<file path="src/rtl/if_stage.sv">
// Instruction-fetch stage: owns the PC, issues single reads to a variable-latency
// instruction memory and presents fetched instructions through the IF/ID register.
module if_stage #(
    parameter logic [7:0]  RESET_PC = 8'h00,
    parameter logic [15:0] HALT_OP  = 16'hFFFF
) (
    input  logic        clk,
    input  logic        rst,
    input  logic        stall,
    input  logic        redirect_en,
    input  logic [7:0]  redirect_pc,
    input  logic [15:0] imem_data,
    input  logic        imem_valid,
    output logic        imem_rd_en,
    output logic [7:0]  imem_addr,
    output logic [15:0] instruction_output,
    output logic        instr_valid,
    output logic [7:0]  pc_out,
    output logic        halted
);

    typedef enum logic [1:0] {
        ISSUE = 2'd0,
        WAIT  = 2'd1,
        HOLD  = 2'd2,
        HALT  = 2'd3
    } state_t;

    state_t      state_r;
    logic [7:0]  pc_r;
    logic        discard_r;
    logic [15:0] skid_instr_r;
    logic [7:0]  skid_pc_r;
    logic        skid_valid_r;
    logic [15:0] instr_r;
    logic        valid_r;
    logic [7:0]  pc_out_r;
    logic        halted_r;

    logic        load_en_s;
    logic [15:0] load_instr_s;
    logic [7:0]  load_pc_s;

    // Select the source of an IF/ID load: a fresh memory response or the skid buffer.
    always_comb begin
        load_en_s    = 1'b0;
        load_instr_s = imem_data;
        load_pc_s    = pc_r;
        if ((state_r == WAIT) && imem_valid && !discard_r && !stall) begin
            load_en_s = 1'b1;
        end else if ((state_r == HOLD) && skid_valid_r && !stall) begin
            load_en_s    = 1'b1;
            load_instr_s = skid_instr_r;
            load_pc_s    = skid_pc_r;
        end else begin
            load_en_s = 1'b0;
        end
    end

    // Fetch FSM, skid buffer and IF/ID register.
    always_ff @(posedge clk) begin
        if (!rst) begin
            state_r      <= ISSUE;
            pc_r         <= RESET_PC;
            discard_r    <= 1'b0;
            skid_instr_r <= 16'h0000;
            skid_pc_r    <= 8'h00;
            skid_valid_r <= 1'b0;
            instr_r      <= 16'h0000;
            valid_r      <= 1'b0;
            pc_out_r     <= 8'h00;
            halted_r     <= 1'b0;
        end else if (redirect_en) begin
            pc_r         <= redirect_pc;
            instr_r      <= 16'h0000;
            valid_r      <= 1'b0;
            skid_instr_r <= 16'h0000;
            skid_pc_r    <= 8'h00;
            skid_valid_r <= 1'b0;
            halted_r     <= 1'b0;
            // An outstanding request must be swallowed when it finally returns.
            if ((state_r == WAIT) && !imem_valid) begin
                state_r   <= WAIT;
                discard_r <= 1'b1;
            end else begin
                state_r   <= ISSUE;
                discard_r <= 1'b0;
            end
        end else begin
            if (load_en_s) begin
                instr_r  <= load_instr_s;
                valid_r  <= 1'b1;
                pc_out_r <= load_pc_s;
                pc_r     <= pc_r + 8'd1;
            end else if (!stall) begin
                instr_r <= 16'h0000;
                valid_r <= 1'b0;
            end else begin
                instr_r <= instr_r;
                valid_r <= valid_r;
            end

            case (state_r)
                ISSUE: begin
                    state_r <= WAIT;
                end
                WAIT: begin
                    if (imem_valid && discard_r) begin
                        discard_r <= 1'b0;
                        state_r   <= ISSUE;
                    end else if (imem_valid && stall) begin
                        skid_instr_r <= imem_data;
                        skid_pc_r    <= pc_r;
                        skid_valid_r <= 1'b1;
                        state_r      <= HOLD;
                    end else if (imem_valid) begin
                        if (imem_data == HALT_OP) begin
                            state_r  <= HALT;
                            halted_r <= 1'b1;
                        end else begin
                            state_r <= ISSUE;
                        end
                    end else begin
                        state_r <= WAIT;
                    end
                end
                HOLD: begin
                    if (load_en_s) begin
                        skid_valid_r <= 1'b0;
                        if (skid_instr_r == HALT_OP) begin
                            state_r  <= HALT;
                            halted_r <= 1'b1;
                        end else begin
                            state_r <= ISSUE;
                        end
                    end else if (!skid_valid_r) begin
                        state_r <= ISSUE;
                    end else begin
                        state_r <= HOLD;
                    end
                end
                HALT: begin
                    state_r <= HALT;
                end
                default: begin
                    state_r <= ISSUE;
                end
            endcase
        end
    end

    // The request is gated by reset so nothing is issued while reset is held.
    assign imem_rd_en         = rst && (state_r == ISSUE) && !redirect_en;
    assign imem_addr          = pc_r;
    assign instruction_output = instr_r;
    assign instr_valid        = valid_r;
    assign pc_out             = pc_out_r;
    assign halted             = halted_r;

endmodule

</file>
<file path="config.mk">
export PLATFORM = asap7
export DESIGN_NAME = if_stage
export DESIGN_NICKNAME = d
export VERILOG_FILES = /design/src/rtl/if_stage.sv
export SDC_FILE = /design/constraint.sdc
export NUM_CORES = 1
export LEC_CHECK = 0
export BUFFER_PORTS_ARGS = -buffer_cell BUFx3_ASAP7_75t_R
export CAP_MARGIN = 20
export CELL_PAD_IN_SITES_DETAIL_PLACEMENT = 1
export CELL_PAD_IN_SITES_GLOBAL_PLACEMENT = 2
export CORE_MARGIN = 2
export CORE_UTILIZATION = 33
export CORNER = TC
export CTS_CLUSTER_SIZE = 8
export DETAILED_ROUTE_END_ITERATION = 7
export PLACE_DENSITY_LB_ADDON = 0.25
export SYNTH_ARGS = -nofsm -noshare
export SYNTH_HDL_FRONTEND = slang
export SYNTH_SLANG_ARGS = --single-unit
</file>
<file path="constraint.sdc">
# times in ps, capacitances in fF
create_clock -name clk -period 255 [get_ports clk]
set_input_delay 25.5 -clock clk [delete_from_list [all_inputs] [get_ports clk]]
set_output_delay 25.5 -clock clk [all_outputs]
set_load 2 [all_outputs]
</file>
# After elaboration in Yosys (flattened, before gate mapping)
# Cells that the tools add are included.
[word_totals]
reg_bits = 62
in_bits = 29
out_inout_bits = 35
elab_cells = 89
[classes]
add_sub_neg = 1
eq_ne = 13
n_mux = 37
bitwise_logic = 3
reduce_logical = 25
[ops]
columns = ["cell", "count"]
rows = [
  ["$mux 16", 4],
  ["$eq 16x16->1 const B", 2],
  ["$mux 8", 4],
  ["$mux 1", 18],
  ["$mux 2", 8],
  ["$logic_and 1x1->1", 10],
  ["$add 8x1->8 const B", 1],
  ["$ne 2x1->1 const B", 4],
  ["$ne 2x2->1 const B", 4],
  ["$pmux 2 s4", 1],
  ["$reduce_bool 2->1", 4],
  ["$reduce_and 7->1", 1],
  ["$eq 2x2->1 const B", 2],
  ["$logic_not 1->1", 4],
  ["$pmux 1 s2", 2],
  ["$reduce_and 2->1", 2],
  ["$reduce_and 4->1", 1],
  ["$not 1->1", 3],
  ["$reduce_and 3->1", 1],
  ["$eq 2x1->1 const B", 1],
  ["$logic_not 2->1", 1],
  ["$reduce_or 2->1", 1],
]

# Depth between registers and ports, before layout
# Gate-level depths: netlist (run 1).
[depth]
word_depth = 8
depth_mapped = 8
ltp_nobuf = 5

# Least setup slack after synthesis (run 1)
# No wires, ideal clock.
[synth_path]
path_kind = "register to register"
start = "register state_r[1]"
end = "register pc_r[2] (netlist: imem_addr[2])"
setup_ps = 20.3
t_arrival_ps = 234.8
required_ps = 234.7
path_slack_ps = 0.0
stages_incl_launch_ff = 8
path_buffers = 2
synth_period_minus_slack_ps = 255.0
path_cell_list = "DFFHQNx1 BUFx6f INVx5 OR4x2 AOI21x1 BUFx6f AND4x1 AO221x2"
[synth_via]
elab_chain_cells = 6
elab_cells_between_ends = 10
cone_classes = "eq/ne: 2; mux: 2; reduce/logical: 6"
[synth_lines]
columns = ["item", "line", "source"]
rows = [
  ["start, declared", "29", "state_t state_r;"],
  ["start signal, assigned", "63", "state_r <= ISSUE;"],
  ["start signal, assigned", "83", "state_r <= WAIT;"],
  ["start signal, assigned", "86", "state_r <= ISSUE;"],
  ["$eq 2x2->1 or $eq 2x1->1 (tied branches)", "51, 49", ""],
  ["$logic_and 1x1->1 (on tied branches) (2 in series)", "51, 49", ""],
  ["$mux 1 or $logic_and 1x1->1 (tied branches)", "51, 49", ""],
  ["$mux 1 (*)", "49", "if ((state_r == WAIT) && imem_valid && !discard_r && !stall) begin"],
  ["$reduce_bool 2->1 (no source line) (*)", "-", ""],
  ["end signal, assigned", "74", "pc_r <= redirect_pc;"],
  ["end signal, assigned", "94", "pc_r <= pc_r + 8'd1;"],
  ["end, declared", "30", "logic [7:0] pc_r;"],
]
# Every way passes the cells marked *; elsewhere a longest branch is shown, timed or not.
# A chain may end at the register's enable or synchronous reset.

# Worst setup path after layout (run 1)
[layout_path]
start = "register state_r[0]"
end = "register pc_r[7] (netlist: imem_addr[7])"
# Same word-level chain as after synthesis.

==> results by group, run 1 <==
Clocking
  • # clock sinks: 62
  • Clk slew on worst S/H paths: 21 ps
  • Root buffer cell: BUFx4
  • CTS tree: done
  • H-tree Lvls: 3
  • Worst-case clock buffer depth: 2
  • Latest clock arrival within the worst-skew pair: 62 ps
  • TritonCTS buffer count: 9

Logic synthesis
  • Post-synthesis net count: 388
  • Syn Inst Count: 359
  • Synth Warn #: 1
  • Summed instance area of the synthesized netlist: 45.9 um2
  • Number of distinct library cell variants in the gate-level netlist after synthesis: 36
  • Mean instance size in the synthesized netlist: 0.128 um2
  • Total of flip-flops plus latches after synthesis: 62
  • Fraction of the yosys area taken by sequential cells: 0.394

Cells and area
  • Area Overhead vs Synth: 27.2%
  • Leading cell type in the layout, fill and taps excluded: BUFx3
  • Antenna cell count: 0
  • Count of nets after finishing: 493
  • Utilization after layout: 0.429
  • Share of cells above drive strength 1: 0.565
  • Most frequent cells in the layout: BUFx3, DFFHQNx1, NAND2x1

STA
  • Final WS setup: 3.10 ps
  • Unrepaired setup endpoints after global routing: true
  • Post-route setup TNS: 0 ps
  • Max Freq: 3.97 GHz
  • Worst slew pin tran: 91.0 ps
  • Worst clock skew: 3.68 ps
  • Ratio of final minimum period to clock period: 0.988
  • Number of hold violations in the final report: 0
  • Minimum hold slack: 5.76 ps
  • Slew Viols, Final: 0
  • Final setup vio count: 0
  • Final Critical Period: 252 ps
  • Worst relative slew slack: 0.716

GRT
  • First-pass GRT wire length: 1.79 mm
  • Via count of the first global-routing pass: 3604
  • Largest net degree at the start of global routing: 33
  • Global route total overflow: 0
  • Global routing usage summed across all routing layers: 0.0568

Setup path
  • Worst EP arrival: 302 ps
  • Required time of the worst setup path: 305 ps
  • Type of element capturing the critical path: flip-flop
  • Max Fanout on Critical Path: 12
  • Setup crit start kind: flip-flop
  • Worst reg-to-reg setup slack: 3 ps
  • Path type of the worst setup path: reg -> reg

Detailed routing
  • Number of optimization iterations in the first detailed-route pass: 2
  • Post-detailed-route count of antenna-violating nets: 0
  • First DRT Iteration DRCs: 87
  • Via count: 3623
  • Total routed wirelength: 1.14 mm
  • Per-cell via count in the routed design: 6.55
  • Post-detailed-route wirelength per cell: 2.07 um
  • DRC: 0

Placed design
  • Post-place setup slack: -2.47 ps
  • RePlAce Congestion: 0.536
  • HPWL after DPL: 821 um
  • Quantity of I/O buffers inserted on ports: 63

Run status
  • Outcome: complete, no violations

Floorplanning
  • Area inside the core boundary: 136 um2
  • Die span in x: 15.8 um
  • Die outline area: 249 um2
  • IO Pins: 64
  • Rows: 43
  • Die Ht: 15.8 um
  • Initial Utilization: 0.337

Pwr
  • Maximum ir drop on the vdd rail: 3.10 mV
  • Power per Cell Area: 9890 nW/um2
  • Pleak: 62.5 nW

Min path
  • Min-delay worst type: in -> reg

Flow run
  • Number of max-cap violations: 0
cells in the mapped netlist, drive strengths merged:
cell / count / area [um2]
XNOR2: 3 / 0.481
NAND2: 57 / 4.99
AO32: 2 / 0.233
AND3: 12 / 1.17
OR2: 1 / 0.0875
AND4: 8 / 0.831
AO211: 1 / 0.233
AO221: 1 / 0.160
OA21: 35 / 3.57
AOI211: 2 / 0.350
OA31: 1 / 0.219
INV: 43 / 2.04
OA211: 50 / 5.83
DFFHQN: 62 / 18.1
OR3: 9 / 0.802
AO21: 5 / 0.452
OR4: 7 / 0.744
NOR2: 1 / 0.0875
BUF: 27 / 2.39
AND5: 2 / 0.233
AOI21: 2 / 0.233
OR5: 2 / 0.248
AND2: 22 / 1.92
OAI21: 4 / 0.467
flip-flops by register name, summed over array words and instances, names as in the netlist:
name	count
discard_r	1
skid_valid_r	1
imem_addr	8
instr_valid	1
instruction_output	16
skid_instr_r	16
state_r	2
halted	1
skid_pc_r	8
pc_out	8
metrics by stage:
step | cell area (um2) | cells | total power (W)
after floorplan | 45.9 | 359 | 0.000363
after global placement | 54.9 | 517 | 0.000393
after detailed placement | 54.9 | 517 | 0.000394
after CTS | 58.1 | 551 | 0.000580
after global routing | 58.3 | 553 | 0.000596
final | 58.3 | 553 | 0.000577
power by group:
part           leakage, nW  internal [W]  switching (W)
Sequential            13.8      0.000296     0.00000521
Combinational         47.2     0.0000461      0.0000409
Clock                 1.56     0.0000868       0.000102
Total                 62.5      0.000429       0.000148
worst paths after layout:
kind,startpoint,endpoint,cells past startpoint
worst min register to register,halted$_SDFFE_PP0P_,halted$_SDFFE_PP0P_,1
worst max-delay path,state_r[0]$_SDFF_PN0_,imem_addr[7]$_SDFFE_PN0P_,5
worst max register to register,state_r[0]$_SDFF_PN0_,imem_addr[7]$_SDFFE_PN0P_,5
worst min-delay path,redirect_pc[4],imem_addr[4]$_SDFFE_PN0P_,3
cell type report:
type	count	area [um2]
repair buffers	121	10.6
flip-flops and latches	62	18.1
clock buffers	13	1.30
fillers	894	77.7
multi-input cells	227	23.7
inverters	43	2.04
clock inverters	1	0.0729
well taps	86	2.51
metal layers:
layer  up-vias  routed length (um)  GRT usage
M2        1994                 467      0.119
M6           0                   0          0
M4          50                  71     0.0254
M5           0                  60     0.0216
M7           -                   0          0
M1        1444                   -          -
M3         135                 544      0.111
repair_timing:
action / CTS / global route
endpoints found under the hold margin: 20 / 1
gates resized for setup: 2 / 3
hold buffers: 20 / 1
setup endpoints to repair: 2 / 29
setup buffers: 0 / 1
pin swaps: 0 / 1
cells by family after synthesis:
group,synth area share
compound gates,0.256
buf+inv,0.0967
flops,0.394
simple gates,0.242
xor+xnor,0.0105
worst max-delay path, cell delays in order (launching register included):
cell	delay, ps
DFFHQNx2	76
OR4x2	59
AOI21x1	20
BUFx6f	26
AND5x2	41
OR3x1	17
Power figures use the tool's default switching activity.
==> run 2: changes to the inputs <==
- GPL_TIMING_DRIVEN: default -> 0
==> run 2 against run 1 <==
Against the previous run: the run now ends with setup timing unresolved; core utilization rose by 0.20 points; cell area rose by 0.47%; maximum frequency decreased by 2.2%; flip-flop and latch count stayed put; cell count decreased by 0.18%; combinational power fell by 1%; die area did not move; worst hold slack got worse by 0.85 ps; critical path type unchanged; clock power is 28% higher; sequential power hardly changed; worst setup slack worse by 5.7 ps; highest routed layer unchanged; global-route usage hardly changed.
==> results by group, run 2 (synthesis gave the netlist of run 1 again) <==
STA
  • Final Critical Period: 258 ps
  • Final setup vio count: 5
  • Worst clock skew: 3.83 ps
  • Unrepaired setup endpoints after global routing: true
  • Final WS setup: -2.62 ps
  • Number of hold violations in the final report: 0
  • Slew Viols, Final: 0
  • Post-route setup TNS: -3.47 ps
  • Worst slew pin tran: 54.5 ps
  • Max Freq: 3.88 GHz
  • Ratio of final minimum period to clock period: 1.01
  • Worst relative slew slack: 0.830

Cells and area
  • Share of cells above drive strength 1: 0.560
  • Area Overhead vs Synth: 27.9%
  • Final cell count without fillers: 552
  • Footprint of the multi-input gates: 23.7 um2
  • Count of nets after finishing: 490
  • Most frequent cells in the layout: BUFx3, DFFHQNx1, NAND2x1
  • Utilization after layout: 0.431
  • Sequential cell area: 18.1 um2
  • Antenna cell count: 0
  • Filler cells: 877
  • Leading cell type in the layout, fill and taps excluded: BUFx3

Clocking
  • Worst-case clock buffer depth: 2
  • # clock sinks: 62
  • Clk slew on worst S/H paths: 22 ps
  • H-tree Lvls: 3
  • Root buffer cell: BUFx4
  • CTS tree: done
  • Latest clock arrival within the worst-skew pair: 62 ps
  • TritonCTS buffer count: 9

Placed design
  • RePlAce Congestion: 0.549
  • Placed Cells incl. Taps: 508
  • HPWL after DPL: 868 um
  • Quantity of I/O buffers inserted on ports: 63
  • Post-place setup slack: -15.4 ps

Pwr
  • Switching power summed over all nets: 0.000155 W
  • Power per Cell Area: 10700 nW/um2
  • Maximum ir drop on the vdd rail: 3.03 mV
  • Power share of the sequential group: 0.480
  • Cell internal pwr: 0.000473 W
  • Comb power frac: 0.137
  • Pleak: 62.4 nW
  • Switching part of the total: 0.247
  • Share of total power in the clock network: 0.383

Detailed routing
  • Via count: 3526
  • Post-detailed-route count of antenna-violating nets: 0
  • Per-cell via count in the routed design: 6.39
  • Number of optimization iterations in the first detailed-route pass: 2
  • First DRT Iteration DRCs: 67
  • Post-detailed-route wirelength per cell: 2.10 um
  • DRC: 0
  • Total routed wirelength: 1.16 mm

Run status
  • Outcome: finished with violations
  • Failing checks: setup timing

Setup path
  • Critical register-to-register path startpoint: state_r[1]$_SDFF_PP0_
  • Worst EP arrival: 308 ps
  • Required time of the worst setup path: 306 ps
  • Path type of the worst setup path: reg -> reg
  • Critical path's largest stage delay: 55 ps
  • Gate family responsible for the most delay along the worst path: simple AND/OR/NAND/NOR gates
  • CP cell instances: BUFx6f, BUFx6f, OR3x2, AOI21x1, BUFx6f, AND5x2, OR3x1
  • Worst path buffer plus inverter count: 3
  • Type of element capturing the critical path: flip-flop
  • Critical path launch point: state_r[1]$_SDFF_PP0_
  • Most numerous cell on the critical path: BUFx6f
  • Setup crit start kind: flip-flop
  • Max Fanout on Critical Path: 4
  • Master of the slowest instance on the critical path: DFFHQNx1

GRT
  • First-pass GRT wire length: 1.80 mm
  • Global route total overflow: 0
  • Global routing usage summed across all routing layers: 0.0571
  • Largest net degree at the start of global routing: 20
  • Via count of the first global-routing pass: 3512

Floorplanning
  • Die outline area: 249 um2
  • Initial Utilization: 0.337
  • Die Ht: 15.8 um
  • Die span in x: 15.8 um
  • Rows: 43
  • Area inside the core boundary: 136 um2
  • IO Pins: 64

Flow run
  • Number of max-cap violations: 0

Min path
  • Hold Startpoint: redirect_pc[6]
  • Min-delay worst type: in -> reg
## run 2: worst paths after layout
path | end | slack (ps) | cells after the start
setup reg to reg | imem_addr[1]$_SDFFE_PN0P_ | -3 | 7
hold reg to reg | halted$_SDFFE_PP0P_ | 53 | 1
setup / recovery | imem_addr[1]$_SDFFE_PN0P_ | -3 | 7
hold / removal | imem_addr[6]$_SDFFE_PN0P_ | 5 | 3
## run 2: metrics by stage
step                power (W)  hold WS [ps]  cell area (um2)
CTS                  0.000631          2.67             58.2
global placement     0.000391          53.4             53.9
floorplan            0.000363          38.2             45.9
detailed placement   0.000392          53.8             53.9
finish               0.000629          4.90             58.6
global route         0.000648         0.263             58.6
## run 2: cell type report
type                    instances  area share
repair buffers                 92       0.136
clock inverters                 1     0.00124
inverters                      43      0.0348
flip-flops and latches         62       0.308
multi-input cells             227       0.404
clock buffers                  15      0.0313
well taps                      86      0.0428
plain buffers                  26      0.0413
## run 2: routing by layer
metal,global-route usage,wire length (um),vias to the layer above
M1,-,-,1440
M2,0.130,513,1910
M3,0.107,523,125
M4,0.0194,65,51
M5,0.0239,58,0
M6,0,0,0
M7,0,0,-
## run 2: worst register-to-register path: stages (launching register included)
cell,delay (ps)
DFFHQNx1,55
BUFx6f,23
BUFx6f,17
OR3x2,41
AOI21x1,27
BUFx6f,26
AND5x2,41
OR3x1,16
## run 2: what timing repair did
item                                    CTS  global route
endpoints found under the setup margin   40            30
pin swaps                                 5             5
resized for setup                         4             7
hold buffers                             21             0
setup buffers                             5             3
endpoints found under the hold margin    21             0
## run 2: power by group through the flow
stage | sequential (W) | clock, W | combinational [W]
after global placement | 0.000314 | 0 | 0.0000777
after floorplan | 0.000313 | 0 | 0.0000505
final | 0.000302 | 0.000241 | 0.0000861
after global routing | 0.000302 | 0.000255 | 0.0000910
after detailed placement | 0.000314 | 0 | 0.0000780
after CTS | 0.000302 | 0.000243 | 0.0000856
==> run 3: changes to the inputs <==
- CTS_BUF_LIST: default -> BUFx4_ASAP7_75t_R BUFx8_ASAP7_75t_R BUFx16f_ASAP7_75t_R
- RECOVER_POWER: default -> 50
==> run 3 against run 2 <==
Against the previous run: the flow still finishes with violations (setup timing); global-route usage stayed put; worst setup slack lost 0.97 ps; highest routed layer unchanged; worst hold slack got worse by 0.45 ps.
==> results by group, run 3 (synthesis gave the netlist of run 1 again) <==
Run status
  • Outcome: finished with violations
  • Failing checks: setup timing

Setup path
  • Worst path buffer plus inverter count: 3
  • Most numerous cell on the critical path: BUFx6f
  • Worst EP arrival: 309 ps
  • Max Fanout on Critical Path: 4
  • Type of element capturing the critical path: flip-flop
  • Setup crit start kind: flip-flop
  • Worst reg-to-reg setup slack: -4 ps
  • Critical register-to-register path startpoint: state_r[1]$_SDFF_PP0_
  • R2R depth: 7
  • Required time of the worst setup path: 306 ps
  • Critical path's largest stage delay: 55 ps
  • Master of the slowest instance on the critical path: DFFHQNx1
  • Path type of the worst setup path: reg -> reg
  • Endpoint of the most critical register-to-register path: imem_addr[1]$_SDFFE_PN0P_
  • CP cell instances: BUFx6f, BUFx6f, OR3x2, AOI21x1, BUFx6f, AND5x2, OR3x1
  • Gate family responsible for the most delay along the worst path: simple AND/OR/NAND/NOR gates

Detailed routing
  • Post-detailed-route count of antenna-violating nets: 0
  • Per-cell via count in the routed design: 6.40
  • Via count: 3531
  • DRC: 0
  • Total routed wirelength: 1.15 mm
  • First DRT Iteration DRCs: 71
  • Post-detailed-route wirelength per cell: 2.09 um
  • Number of optimization iterations in the first detailed-route pass: 2

Floorplanning
  • Die span in x: 15.8 um
  • IO Pins: 64
  • Die outline area: 249 um2
  • Initial Utilization: 0.337
  • Rows: 43
  • Die Ht: 15.8 um
  • Area inside the core boundary: 136 um2

Cells and area
  • Filler cells: 886
  • Antenna cell count: 0
  • Area Overhead vs Synth: 26.6%
  • Leading cell type in the layout, fill and taps excluded: DFFHQNx1
  • Count of nets after finishing: 490
  • Share of cells above drive strength 1: 0.560
  • Final cell count without fillers: 552
  • Footprint of the multi-input gates: 23.7 um2
  • Sequential cell area: 18.1 um2
  • Most frequent cells in the layout: DFFHQNx1, NAND2x1, BUFx2

Pwr
  • Power per Cell Area: 10300 nW/um2
  • Pleak: 60.7 nW
  • Tot Pwr: 0.000596 W
  • Maximum ir drop on the vdd rail: 3.04 mV

Clocking
  • Clk slew on worst S/H paths: 22 ps
  • Worst-case clock buffer depth: 2
  • Root buffer cell: BUFx4
  • TritonCTS buffer count: 9
  • # clock sinks: 62
  • CTS tree: done
  • H-tree Lvls: 3
  • Latest clock arrival within the worst-skew pair: 62 ps

Min path
  • Worst Hold Endpoint: imem_addr[6]$_SDFFE_PN0P_
  • Depth of the worst hold-timing path: 3
  • Min-delay worst type: in -> reg
  • Hold Startpoint: redirect_pc[6]

STA
  • Final setup vio count: 5
  • Number of hold violations in the final report: 0
  • Final Critical Period: 259 ps
  • Slew Viols, Final: 0
  • Ratio of final minimum period to clock period: 1.01
  • Max Freq: 3.87 GHz
  • Post-route setup TNS: -6.26 ps
  • Worst slew pin tran: 51.9 ps
  • Unrepaired setup endpoints after global routing: true
  • Worst relative slew slack: 0.838
  • Final WS setup: -3.59 ps
  • Worst clock skew: 4.29 ps

Placed design
  • Placed Cells incl. Taps: 508
  • RePlAce Congestion: 0.549
  • HPWL after DPL: 868 um
  • Quantity of I/O buffers inserted on ports: 63

GRT
  • First-pass GRT wire length: 1.80 mm
  • Via count of the first global-routing pass: 3514
  • Largest net degree at the start of global routing: 20
  • Global route total overflow: 0
  • Global routing usage summed across all routing layers: 0.0571

Flow run
  • Number of max-cap violations: 0
==> run 3: cell types whose count changed in the layout (fill, tap and decap cells not counted) <==
| cell | change |
|---|---|
| INVx2 | +3 |
| BUFx8 | +2 |
| BUFx2 | +17 |
| BUFx3 | -18 |
| BUFx10 | -3 |
| BUFx4 | +1 |
| BUFx4f | -2 |
==> run 3: routing by layer <==
metal / global-route usage / part of all wire / wire [um] / up-vias
M1: - / - / - / 1440
M2: 0.129 / 0.44 / 507 / 1900
M3: 0.107 / 0.45 / 518 / 138
M4: 0.0189 / 0.060 / 69 / 53
M5: 0.0244 / 0.050 / 58 / 0
M6: 0 / 0 / 0 / 0
M7: 0 / 0 / 0 / -
==> run 3: power breakdown <==
part           internal, W  total (W)  switching [W]
Sequential        0.000296   0.000302     0.00000615
Clock             0.000101   0.000208       0.000108
Combinational    0.0000455  0.0000857      0.0000402
==> run 3: worst max-delay path by stage <==
stage	from	to	slack, ps	cells after the start
final	state_r[1]$_SDFF_PP0_	imem_addr[1]$_SDFFE_PN0P_	-4	7
after CTS	state_r[1]$_SDFF_PP0_	imem_addr[1]$_SDFFE_PN0P_	-6	7
after global routing	state_r[1]$_SDFF_PP0_	imem_addr[1]$_SDFFE_PN0P_	-8	7
after global placement	state_r[1]$_SDFF_PP0_	imem_addr[4]$_SDFFE_PN0P_	-14	7
after detailed placement	state_r[1]$_SDFF_PP0_	instruction_output[7]$_SDFFE_PP0P_	-15	7
after floorplan	state_r[1]$_SDFF_PP0_	imem_addr[2]$_SDFFE_PN0P_	-0.02	7
==> run 3: final cells by class <==
cell class	count	share of cell area
clock inverter	4	0.00427
timing repair buffer	92	0.133
inverter	43	0.0351
sequential	62	0.311
multi-input combinational	227	0.408
clock buffer	12	0.0236
tap	86	0.0432
buffer	26	0.0417
==> run 3: through the flow <==
stage	hold slack, ps	cell area [um2]	setup WS, ps	utilization
6_report	4.45	58.1	-3.59	0.427
5_1_grt	0.361	58.1	-7.91	0.427
4_1_cts	2.16	57.9	-6.35	0.425
3_5_place_dp	53.8	53.9	-15.4	0.396
3_3_place_gp	53.4	53.9	-14.0	0.396
2_1_floorplan	38.2	45.9	-0.0220	-
==> run 3: tightest hold or removal path, cell delays in order <==
cell and delay, ps:
BUFx2 15, BUFx3 17, AO32x1 24
==> run 3: what timing repair did <==
action	CTS	global route
setup buffers	5	3
endpoints found under the hold margin	21	0
gates resized for setup	4	7
hold buffers	21	0
gates cloned	0	0
pin swaps	5	5
endpoints found under the setup margin	40	29
